$ cat config.mk
export PLATFORM = ihp-sg13g2
export DESIGN_NAME = datapath_bus
export DESIGN_NICKNAME = d
export VERILOG_FILES = /design/src/rtl/datapath_bus.sv
export SDC_FILE = /design/constraint.sdc
export NUM_CORES = 1
export LEC_CHECK = 0
export ABC_CLOCK_PERIOD_IN_PS = 1600
export BUFFER_PORTS_ARGS = -buffer_cell sg13g2_buf_2
export CAP_MARGIN = 20
export CORE_AREA = 30 30 250 253
export DETAILED_ROUTE_END_ITERATION = 10
export DIE_AREA = 0 0 280 283
export SYNTH_ARGS = -nofsm -noshare
export SYNTH_HDL_FRONTEND = slang
export SYNTH_SLANG_ARGS = --single-unit
$ cat constraint.sdc
create_clock -name clk -period 1.6 [get_ports clk]
set_input_delay 0.08 -clock clk [delete_from_list [all_inputs] [get_ports clk]]
set_output_delay 0.08 -clock clk [all_outputs]
set_load 0.05 [all_outputs]
$ cat src/rtl/datapath_bus.sv
// Shared 32-bit datapath bus: 24 request lines pick one source by fixed priority
// (R0 highest, C lowest) and the selected value is registered onto Bus_Mux_out.
module datapath_bus #(
  parameter int DATA_WIDTH = 32
) (
  input  logic                  clk,
  input  logic                  clr,
  input  logic [DATA_WIDTH-1:0] R0_mux,
  input  logic [DATA_WIDTH-1:0] R1_mux,
  input  logic [DATA_WIDTH-1:0] R2_mux,
  input  logic [DATA_WIDTH-1:0] R3_mux,
  input  logic [DATA_WIDTH-1:0] R4_mux,
  input  logic [DATA_WIDTH-1:0] R5_mux,
  input  logic [DATA_WIDTH-1:0] R6_mux,
  input  logic [DATA_WIDTH-1:0] R7_mux,
  input  logic [DATA_WIDTH-1:0] R8_mux,
  input  logic [DATA_WIDTH-1:0] R9_mux,
  input  logic [DATA_WIDTH-1:0] R10_mux,
  input  logic [DATA_WIDTH-1:0] R11_mux,
  input  logic [DATA_WIDTH-1:0] R12_mux,
  input  logic [DATA_WIDTH-1:0] R13_mux,
  input  logic [DATA_WIDTH-1:0] R14_mux,
  input  logic [DATA_WIDTH-1:0] R15_mux,
  input  logic [DATA_WIDTH-1:0] PC_mux,
  input  logic [DATA_WIDTH-1:0] MDR_mux,
  input  logic [DATA_WIDTH-1:0] InPort_mux,
  input  logic [DATA_WIDTH-1:0] HI_mux,
  input  logic [DATA_WIDTH-1:0] LO_mux,
  input  logic [DATA_WIDTH-1:0] ZHI_mux,
  input  logic [DATA_WIDTH-1:0] ZLO_mux,
  input  logic [DATA_WIDTH-1:0] C_mux,
  input  logic                  R0_select,
  input  logic                  R1_select,
  input  logic                  R2_select,
  input  logic                  R3_select,
  input  logic                  R4_select,
  input  logic                  R5_select,
  input  logic                  R6_select,
  input  logic                  R7_select,
  input  logic                  R8_select,
  input  logic                  R9_select,
  input  logic                  R10_select,
  input  logic                  R11_select,
  input  logic                  R12_select,
  input  logic                  R13_select,
  input  logic                  R14_select,
  input  logic                  R15_select,
  input  logic                  PC_select,
  input  logic                  MDR_select,
  input  logic                  InPort_select,
  input  logic                  HI_select,
  input  logic                  LO_select,
  input  logic                  ZHI_select,
  input  logic                  ZLO_select,
  input  logic                  C_select,
  output logic [DATA_WIDTH-1:0] Bus_Mux_out
);

  localparam logic [4:0] IDLE_CODE = 5'd31;

  logic [23:0]           sel_s;
  logic [4:0]            code_s;
  logic [DATA_WIDTH-1:0] mux_s;
  logic [DATA_WIDTH-1:0] bus_d;
  logic [DATA_WIDTH-1:0] bus_q;

  // Scanning from the lowest-priority bit upward lets the lowest asserted index win.
  function automatic logic [4:0] prio_encode(input logic [23:0] sel);
    logic [4:0] code;
    code = IDLE_CODE;
    for (int i = 23; i >= 0; i--) begin
      if (sel[i]) begin
        code = i[4:0];
      end else begin
        code = code;
      end
    end
    return code;
  endfunction

  // Gather the request lines; bit index equals source code.
  always_comb begin
    sel_s = {C_select,   ZLO_select, ZHI_select, LO_select,
             HI_select,  InPort_select, MDR_select, PC_select,
             R15_select, R14_select, R13_select, R12_select,
             R11_select, R10_select, R9_select,  R8_select,
             R7_select,  R6_select,  R5_select,  R4_select,
             R3_select,  R2_select,  R1_select,  R0_select};
  end

  // Priority encoder to the 5-bit source code.
  always_comb begin
    code_s = prio_encode(sel_s);
  end

  // Source mux; only the chosen source's data reaches the bus, so unselected X cannot leak.
  always_comb begin
    mux_s = {DATA_WIDTH{1'b0}};
    case (code_s)
      5'd0:    mux_s = R0_mux;
      5'd1:    mux_s = R1_mux;
      5'd2:    mux_s = R2_mux;
      5'd3:    mux_s = R3_mux;
      5'd4:    mux_s = R4_mux;
      5'd5:    mux_s = R5_mux;
      5'd6:    mux_s = R6_mux;
      5'd7:    mux_s = R7_mux;
      5'd8:    mux_s = R8_mux;
      5'd9:    mux_s = R9_mux;
      5'd10:   mux_s = R10_mux;
      5'd11:   mux_s = R11_mux;
      5'd12:   mux_s = R12_mux;
      5'd13:   mux_s = R13_mux;
      5'd14:   mux_s = R14_mux;
      5'd15:   mux_s = R15_mux;
      5'd16:   mux_s = PC_mux;
      5'd17:   mux_s = MDR_mux;
      5'd18:   mux_s = InPort_mux;
      5'd19:   mux_s = HI_mux;
      5'd20:   mux_s = LO_mux;
      5'd21:   mux_s = ZHI_mux;
      5'd22:   mux_s = ZLO_mux;
      5'd23:   mux_s = C_mux;
      default: mux_s = {DATA_WIDTH{1'b0}};
    endcase
  end

  // Next bus value.
  always_comb begin
    bus_d = mux_s;
  end

  // Bus register with asynchronous active-low clear.
  always_ff @(posedge clk or negedge clr) begin
    if (!clr) begin
      bus_q <= {DATA_WIDTH{1'b0}};
    end else begin
      bus_q <= bus_d;
    end
  end

  assign Bus_Mux_out = bus_q;

endmodule

Word level (Yosys, flattened, before mapping)
Cells that the tools add are included.

operators by class
  reductions and logical operators = 1
  equality and inequality tests = 23
  muxes and demuxes = 25

operators with widths
  cell                                                 count
  case mux 32 bit (24 select lines)                    1
  2-to-1 mux 5 bit                                     23
  equality test 5 x 4 -> 1 bit, second input constant  8
  equality test 5 bit, second input constant           8
  equality test 5 x 3 -> 1 bit, second input constant  4
  equality test 5 x 2 -> 1 bit, second input constant  2
  equality test 5 x 1 -> 1 bit, second input constant  1
  zero test 5 bit                                      1
  2-to-1 mux 4 bit                                     1

storage, ports and cells
  bits in registers = 32
  input bits = 794
  output and inout bits = 32

Logic depth before layout (Yosys ltp)
Gate-level depths: netlist of the first run.

  depth in word-level cells = 26
  depth in mapped cells = 13
  gate-level depth less buffers = 8

Worst setup path before layout of the first run
No wires, ideal clock.

  path kind = input -> register
  start point = in R9_select
  end point = reg bus_q[12], in the netlist Bus_Mux_out[12]
  slack = 0.110 ns
  arrival = 1.366 ns
  cell stages on the path = 12
  path through = nor4_1 > nand2_1 > a221oi_1 > buf_2 > or2_1 > buf_2 > buf_8 > buf_8 > mux2_1 > a22oi_1 > nand4_1 > or4_1

on the way
  longest elaborated chain between the ends = 12

RTL lines
  item                                               RTL line  source
  from (decl)                                        41        input logic R9_select,
  2-to-1 mux 5 bit (*) (10 in series)                72        if (sel[i]) begin
  equality test 5 bit, or another cell as far along  99        case (code_s)
  case mux 32 bit (24 select lines) (*)              99
  net bus_d[12]                                      64        logic [DATA_WIDTH-1:0] bus_d;
  to (signal assigned)                               136       bus_q <= {DATA_WIDTH{1'b0}};
  to (signal assigned)                               138       bus_q <= bus_d;
  to (decl)                                          65        logic [DATA_WIDTH-1:0] bus_q;

Mark *: on every way through the listed nets, which the timed path passes. The rest lies on a longest branch.

Worst setup path in the final report of the first run
  start point = in InPort_select
  end point = reg bus_q[9], in the netlist Bus_Mux_out[9]

on the way
  longest elaborated chain between the ends = 21

RTL lines
  item                                               RTL line  source
  from (decl)                                        50        input logic InPort_select,
  2-to-1 mux 5 bit (*) (19 in series)                72
  equality test 5 bit, or another cell as far along  99
  case mux 32 bit (24 select lines) (*)              99
  net bus_d[9]                                       64

Marked as above.

==> run_results.csv, run 1 <==
group,metric,value,unit
cts,cts-root-buf,"buf_8",
global_routing,grt_pass1_wl,151000,um
timing,clock.fmax,0.548,GHz
pwr,p_leak,1640,nW
die,die_h,283,um
critical_path,worstPathMaxFanout,7,
layout,final_common_cell,"buf_2",
detailed_routing,ant_nets,0,
die,dieWidth,280,um
critical_path,required,1.66,ns
detailed_routing,wl,120000,um
synthesis,synth_cells,1142,
detailed_routing,firstDrtPassIters,5,
global_routing,grt_max_degree,9,
synthesis,synth_cell_types,31,
critical_path,cp_cell_sequence,"buf_16 > or2_1 > o21ai_1 > a221oi_1 > buf_8 > buf_2 > o21ai_1 > buf_4 > buf_8 > o21ai_1 > o21ai_1 > nand3_1 > or3_1",
pwr,clkPwrFrac,18.3,%
flow_run,drv_cap,0,
detailed_routing,via_per_inst,6.76,
timing,worst_slack,-0.224,ns
timing,max_slew_margin,85.6,%
detailed_routing,post-route-drc-count,0,
layout,largest_register_ffs,32,
global_routing,grt_pass1_vias,14900,
timing,hold-worst-slack,0.106,ns
cts,cts_buffers,9,
cts,cts_sinks,32,
synthesis,ys_ff_latch,32,
die,rows,58,
synthesis,synth.area.top_cells,"a22oi_1 (17%), dfrbpq_1 (12%), a221oi_1 (9.3%)",
cts,htreeDepth,3,
die,die-area,79200,um^2
placed_design,hpwl,108000,um
global_routing,antenna_found_initial,1,
critical_path,crit_slowest_cell,"o21ai_1",
synthesis,yosys_warnings,1,
timing,finalSetupTns,-3.16,ns
layout,area_growth_syn_to_layout,96.1,%
synthesis,synth_fp_nets,1936,
timing,timing.final.crit_share,114,%
pwr,power_frac_seq,31.2,%
cts,ctsLongestPathBuffers,2,
synthesis,yosysTopAreaCell,"a22oi_1",
layout,antenna_cells,0,
die,start_util,26.3,%
die,num_io_pins,826,
detailed_routing,first_iter_violations,1612,
timing,drv_fanout,0,
placed_design,place.gp.congestion,0.699,
global_routing,track_usage,18.7,%
synthesis,synth_top_area_share,17.2,%
pwr,ir_drop,3590,uV
pwr,internal_power,2.54,mW
pwr,power.switching,1.26,mW
synthesis,synth_area,12600,um^2
detailed_routing,wl_per_cell,52.1,um
outcome,violations,"negative setup slack",
global_routing,grt_overflow,0,
timing,period_needed,1.82,ns
critical_path,crit_top_cell,"o21ai_1",
layout,fillers,3001,
pwr,powerDensity,153,nW/um^2
synthesis,avgSynthCellArea,11.1,um^2
critical_path,slowest_delay,0.32,ns
critical_path,cp-end-kind,"flop",
die,fp.coreArea,48100,um^2
detailed_routing,vias,15600,
synthesis,ys_seq_area_share,12.4,%
cts,cts_tree,"built",
layout,mostFrequentLayoutCells,"buf_2 (905), buf_1 (226), a22oi_1 (201)",
timing,final_hold_viol_count,0,
timing,final_max_slew_viol_count,0,
cts,clk_pin_slew,0.03,ns
layout,nets,3096,
pwr,pwr-share-comb,50.4,%
critical_path,worstSetupPathType,"primary input to flop",
timing,setup_viol,32,
layout,layout-drive-gt1-share,48.8,%
timing,worst_pin_slew,0.362,ns
die,n_tap_cell,0,
outcome,status,"finished, violations left",
timing,rsz0062_at_grt,"yes",
hold_path,hold_path.class,"primary input to flop",
critical_path,critPathArrivalTime,1.88,ns
pwr,sw_frac_of_total,33.2,%
placed_design,io_buffer_count,825,
critical_path,setup.worst_path.start_class,"primary input",
-- per-layer routing --
metal / up-vias / routed length [um] / track usage, % / share of wire, %
Metal1: 6751 / - / - / -
Metal2: 7463 / 49600 / 40.4 / 41
Metal3: 1259 / 58000 / 33.0 / 48
Metal4: 85 / 11200 / 1.93 / 9.4
Metal5: - / 962 / 0.237 / 0.80
-- cells in the mapped netlist, drive strengths merged --
library cell / number
and2: 49
nor2b: 4
a221oi: 81
nand3: 80
inv: 65
and4: 24
nand2: 105
a21o: 21
nor3: 29
o21ai: 72
nor2: 76
nand2b: 13
a22oi: 201
or3: 7
or4: 13
buf: 121
a21oi: 47
and3: 13
or2: 11
dfrbpq: 32
nand4: 44
nor4: 18
nand3b: 1
mux2: 15
-- path summary, 6_finish.rpt --
| check | startpoint | to | slack [ns] | cells past startpoint |
|---|---|---|---|---|
| worst max-delay path | InPort_select | Bus_Mux_out[9]$_DFF_PN0_ | -0.22 | 13 |
| min in group asynchronous | clr | Bus_Mux_out[18]$_DFF_PN0_ | 0.14 | 1 |
| max in group asynchronous | clr | Bus_Mux_out[17]$_DFF_PN0_ | 0.99 | 3 |
| worst min-delay path | R13_mux[25] | Bus_Mux_out[25]$_DFF_PN0_ | 0.11 | 3 |
-- power groups by stage --
stage | sequential, mW | clock [mW] | combinational (mW)
floorplan | 1.34 | 0 | 0.403
global placement | 1.20 | 0 | 1.79
detailed placement | 1.20 | 0 | 1.81
CTS | 1.19 | 0.697 | 1.86
global route | 1.19 | 0.728 | 2.00
finish | 1.19 | 0.697 | 1.92
-- area by class of cell --
type                            instances  area, um^2  area share, %
Clock buffer                            9         212          0.856
Inverter                               65         354           1.43
Multi-Input combinational cell        924        9810           39.5
Sequential cell                        32        1570           6.32
Timing Repair Buffer                 1270       12900           51.9
-- timing repair --
item	4_1_cts	5_1_grt
pin swaps	62	89
hold buffers	0	0
setup endpoints to repair	32	32
gates resized for setup	75	54
setup buffers	27	27
-- cells by family (layout without fill, tap and decap cells) --
group / Yosys count / after routing / synth area share (%)
buffers and inverters: 186 / 1344 / 11.6
multiplexers: 15 / 15 / 2.15
AO/OA/AOI/OAI: 422 / 422 / 37.4
flip-flops: 32 / 32 / 12.4
AND/OR/NAND/NOR: 487 / 487 / 36.4
-- worst max-delay path, delay by kind of cell --
family / cells / cell delay, ns
buffers and inverters: 5 / 0.55
AO/OA/AOI/OAI: 5 / 0.85
AND/OR/NAND/NOR: 3 / 0.42
-- stage by stage --
stage	util (%)	cells	setup WS [ns]	area, um^2	total power [mW]
2_1_floorplan	-	1142	0.110	12700	1.74
3_3_place_gp	48.7	2243	-0.537	23400	2.98
3_5_place_dp	48.7	2243	-0.554	23400	3.00
4_1_cts	50.6	2277	-0.0861	24300	3.74
5_1_grt	51.6	2300	-0.267	24800	3.92
6_report	51.6	2300	-0.224	24800	3.81
Note: power is estimated with default switching activity, not from simulation.
==> run 2, diff against run 1 <==
ABC_CLOCK_PERIOD_IN_PS = 1700   (was 1600)
CORE_AREA = 18 18 266 269   (was 30 30 250 253)
DIE_AREA = 0 0 284 287   (was 0 0 280 283)
clock period = 1.7 ns   (was 1.6 ns; I/O delays follow)
==> run 2 against run 1 <==
Compared with the run above: the run still ends with negative setup slack unresolved; largest power group unchanged; final cell count grew 2.0%; wire length shrank 0.94%; sequential power shrank 5%; final area grew 2.5%.
==> run_results.csv, run 2 (synthesis results as in run 1) <==
group,metric,value,unit
layout,mostFrequentLayoutCells,"buf_2 (941), buf_1 (212), a22oi_1 (201)",
die,num_io_pins,826,
cts,cts-root-buf,"buf_8",
critical_path,required,1.76,ns
global_routing,grt_pass1_vias,15200,
die,fp.coreArea,61800,um^2
timing,setup_viol,3,
critical_path,worstPathMaxFanout,8,
timing,final_hold_viol_count,0,
critical_path,worstSetupPathType,"primary input to flop",
placed_design,hpwl,107000,um
timing,drv_fanout,0,
layout,antenna_cells,0,
timing,worst_slack,-0.0290,ns
cts,cts_tree,"built",
pwr,ir_drop,8400,uV
flow_run,drv_cap,0,
detailed_routing,post-route-drc-count,0,
cts,cts_sinks,32,
hold_path,hold_path.class,"primary input to flop",
detailed_routing,wl,119000,um
layout,layout-drive-gt1-share,50.2,%
critical_path,cp_cell_sequence,"buf_2 > buf_2 > or4_1 > nor3_2 > buf_2 > buf_4 > buf_8 > buf_2 > buf_4 > a22oi_1 > nor3_1 > a221oi_1 > and3_1 > nand4_1",
pwr,p_leak,2440,nW
global_routing,grt_pass1_wl,152000,um
layout,fillers,4198,
global_routing,grt_max_degree,9,
timing,worst_pin_slew,0.381,ns
critical_path,slowest_delay,0.22,ns
layout,nets,3141,
placed_design,place.gp.congestion,0.666,
layout,largest_register_ffs,32,
timing,period_needed,1.73,ns
detailed_routing,first_iter_violations,2155,
layout,stdcell_area,25400,um^2
timing,max_slew_margin,84.8,%
pwr,powerDensity,146,nW/um^2
critical_path,cp-end-kind,"flop",
cts,cts_buffers,9,
detailed_routing,vias,16000,
timing,rsz0062_at_grt,"yes",
critical_path,crit_top_cell,"buf_2",
detailed_routing,firstDrtPassIters,5,
timing,final_max_slew_viol_count,0,
global_routing,track_usage,18.0,%
timing,finalSetupTns,-0.0675,ns
cts,htreeDepth,3,
die,die_h,287,um
detailed_routing,via_per_inst,6.80,
layout,area_growth_syn_to_layout,101,%
critical_path,crit_slowest_cell,"or4_1",
placed_design,place_area,23900,um^2
outcome,status,"finished, violations left",
detailed_routing,wl_per_cell,50.6,um
critical_path,setup.worst_path.start_class,"primary input",
die,dieWidth,284,um
layout,final_common_cell,"buf_2",
hold_path,holdPathStages,3,
pwr,p_total,3.70,mW
die,die-area,81500,um^2
die,rows,66,
detailed_routing,ant_nets,0,
cts,clk_pin_slew,0.03,ns
outcome,violations,"negative setup slack",
layout,area.sequential,1570,um^2
placed_design,io_buffer_count,825,
global_routing,grt_overflow,0,
die,n_tap_cell,0,
placed_design,place_ws,-0.498,ns
die,start_util,20.5,%
critical_path,critPathArrivalTime,1.78,ns
cts,ctsHoldBuffers,0,
layout,multiInputGateArea,9810,um^2
cts,ctsLongestPathBuffers,2,
timing,clock.fmax,0.578,GHz
timing,timing.final.crit_share,102,%
global_routing,antenna_found_initial,0,
run 2: worst paths after layout:
path                              from                   endpoint  slack [ns]
max                          R0_select  Bus_Mux_out[17]$_DFF_PN0_       -0.03
min in group asynchronous          clr  Bus_Mux_out[19]$_DFF_PN0_        0.17
min                        R13_mux[31]  Bus_Mux_out[31]$_DFF_PN0_        0.12
max in group asynchronous          clr  Bus_Mux_out[29]$_DFF_PN0_        1.05
run 2: power by group:
part           internal [mW]  switching (mW)  total, mW
clock network          0.388           0.265      0.655
logic                  0.961           0.960       1.92
registers               1.10          0.0241       1.13
run 2: worst max-delay path, delay by kind of cell:
family                 cells  cell delay [ns]
buffers and inverters      7             0.85
AND/OR/NAND/NOR            5             0.69
AO/OA/AOI/OAI              2             0.16
run 2: repair_timing:
| action | in CTS | in global routing |
|---|---|---|
| resized for setup | 37 | 113 |
| endpoints found under the setup margin | 32 | 32 |
| pin swaps | 36 | 93 |
| setup buffers | 18 | 39 |
run 2: through the flow:
| step | instances | hold WS, ns | util [%] |
|---|---|---|---|
| finish | 2345 | 0.115 | 41.2 |
| detailed placement | 2288 | 0.286 | 38.7 |
| floorplan | 1142 | 0.182 | - |
| global placement | 2288 | 0.286 | 38.7 |
| global route | 2345 | 0.101 | 41.2 |
| CTS | 2310 | 0.0941 | 39.5 |
run 2: layout make-up:
| type | instances | share of cell area [%] |
|---|---|---|
| timing repair buffer | 1315 | 53.0 |
| inverter | 65 | 1.39 |
| clock buffer | 9 | 0.835 |
| sequential | 32 | 6.16 |
| multi-input combinational | 924 | 38.6 |
run 2: metal layers:
metal / track usage, % / part of all wire (%) / vias up / wire length [um]
Metal5: 0.274 / 0.77 / - / 912
Metal4: 1.67 / 9.3 / 75 / 11100
Metal3: 30.7 / 47 / 1416 / 56000
Metal2: 40.7 / 43 / 7620 / 50700
Metal1: - / - / 6839 / -
==> run 3, diff against run 2 <==
MAX_ROUTING_LAYER = Metal4   (was not set)
==> run 3 against run 2 <==
Compared with the run above: the flow still finishes with violations (negative setup slack); via count shrank 1.5%; sequential power about the same; power is 0.22% higher; critical path depth increased by 2; core utilization up 0.088 points; flip-flop and latch count stayed put; wire length barely moved; final area up 0.21%; largest power group unchanged.
==> run_results.csv, run 3 (synthesis results as in run 1) <==
group,metric,value,unit
die,rows,66,
layout,final_common_cell,"buf_2",
global_routing,grt_max_degree,9,
placed_design,hpwl,106000,um
hold_path,worstHoldStart,"MDR_mux[7]",
placed_design,place.gp.congestion,0.840,
cts,clk_pin_slew,0.03,ns
timing,finalSetupTns,-0.106,ns
die,num_io_pins,826,
layout,final_util,41.2,%
critical_path,critical_path.startpoint,"R0_select",
pwr,powerDensity,146,nW/um^2
placed_design,io_buffer_count,825,
timing,hold-worst-slack,0.107,ns
layout,mostFrequentLayoutCells,"buf_2 (929), buf_1 (224), a22oi_1 (201)",
outcome,violations,"negative setup slack",
pwr,ir_drop,5260,uV
pwr,p_total,3.71,mW
layout,area_growth_syn_to_layout,101,%
layout,fillers,4115,
die,die_h,287,um
layout,area.sequential,1570,um^2
die,fp.coreArea,61800,um^2
layout,antenna_cells,0,
detailed_routing,first_iter_violations,2191,
placed_design,place_inst,2277,
detailed_routing,via_per_inst,6.70,
timing,setup_viol,6,
critical_path,worstPathMaxFanout,8,
flow_run,drv_cap,0,
global_routing,grt_pass1_wl,153000,um
layout,multiInputGateArea,9830,um^2
pwr,p_leak,2450,nW
cts,cts_sinks,32,
timing,worst_pin_slew,0.334,ns
detailed_routing,ant_nets,0,
global_routing,track_usage,25.1,%
layout,stdcell_area,25500,um^2
timing,final_hold_viol_count,0,
layout,fin_cells,2343,
critical_path,worstSetupPathType,"primary input to flop",
die,start_util,20.5,%
critical_path,setup.worst_path.start_class,"primary input",
timing,final_max_slew_viol_count,0,
layout,largest_register_ffs,32,
die,n_tap_cell,0,
layout,layout-drive-gt1-share,49.9,%
global_routing,grt_pass1_vias,15600,
detailed_routing,wl,119000,um
timing,period_needed,1.75,ns
detailed_routing,post-route-drc-count,0,
cts,htreeDepth,3,
timing,worst_slack,-0.0504,ns
timing,rsz0062_at_grt,"yes",
global_routing,antenna_found_initial,1,
cts,cts_buffers,9,
timing,max_slew_margin,86.7,%
critical_path,critPathArrivalTime,1.81,ns
critical_path,cp-end-kind,"flop",
timing,timing.final.crit_share,103,%
placed_design,place_ws,-0.484,ns
die,dieWidth,284,um
hold_path,hold_path.class,"primary input to flop",
outcome,status,"finished, violations left",
detailed_routing,vias,15700,
cts,ctsLongestPathBuffers,2,
placed_design,place_area,23800,um^2
global_routing,grt_overflow,0,
detailed_routing,firstDrtPassIters,6,
timing,drv_fanout,0,
cts,cts-root-buf,"buf_8",
timing,clock.fmax,0.571,GHz
cts,cts_tree,"built",
detailed_routing,wl_per_cell,50.7,um
layout,nets,3139,
critical_path,required,1.76,ns
die,die-area,81500,um^2
## run 3: worst paths after layout
check	endpoint	slack (ns)	cells past startpoint
max in group asynchronous	Bus_Mux_out[27]$_DFF_PN0_	1.07	3
min in group asynchronous	Bus_Mux_out[19]$_DFF_PN0_	0.16	1
worst max-delay path	Bus_Mux_out[17]$_DFF_PN0_	-0.05	16
worst min-delay path	Bus_Mux_out[7]$_DFF_PN0_	0.11	3
## run 3: layer usage
| metal | global-route usage [%] | vias up | part of all wire [%] | wire (um) |
|---|---|---|---|---|
| Metal3 | 31.2 | 1243 | 48 | 56900 |
| Metal5 | - | - | 0 | 0 |
| Metal4 | 1.96 | 0 | 8.9 | 10500 |
| Metal2 | 40.2 | 7625 | 43 | 51300 |
| Metal1 | - | 6837 | - | - |
## run 3: power by group
part,internal (mW),switching (mW)
sequential,1.10,0.0241
clock,0.388,0.260
combinational,0.974,0.959
total,2.46,1.24
## run 3: what timing repair did
item | CTS | global route
cloned | 0 | 0
hold endpoints to repair | 0 | 0
pin swaps | 39 | 99
hold buffers | 0 | 0
endpoints found under the setup margin | 32 | 32
setup buffers | 30 | 41
gates resized for setup | 36 | 114
## run 3: critical path: stages
cell and delay (ns):
buf_2 0.07, buf_2 0.10, nor4_2 0.15, nand3_1 0.12, buf_4 0.11, buf_8 0.08, nor2_2 0.08, buf_2 0.11
o21ai_1 0.08, buf_2 0.13, buf_8 0.10, o21ai_1 0.11, a21o_1 0.12, a22oi_1 0.18, buf_8 0.13, nand4_1 0.03
## run 3: area by class of cell
| type | instances | area share (%) |
|---|---|---|
| multi-input combinational | 924 | 38.6 |
| clock buffer | 9 | 0.833 |
| sequential | 32 | 6.15 |
| timing repair buffer | 1313 | 53.1 |
| inverter | 65 | 1.39 |
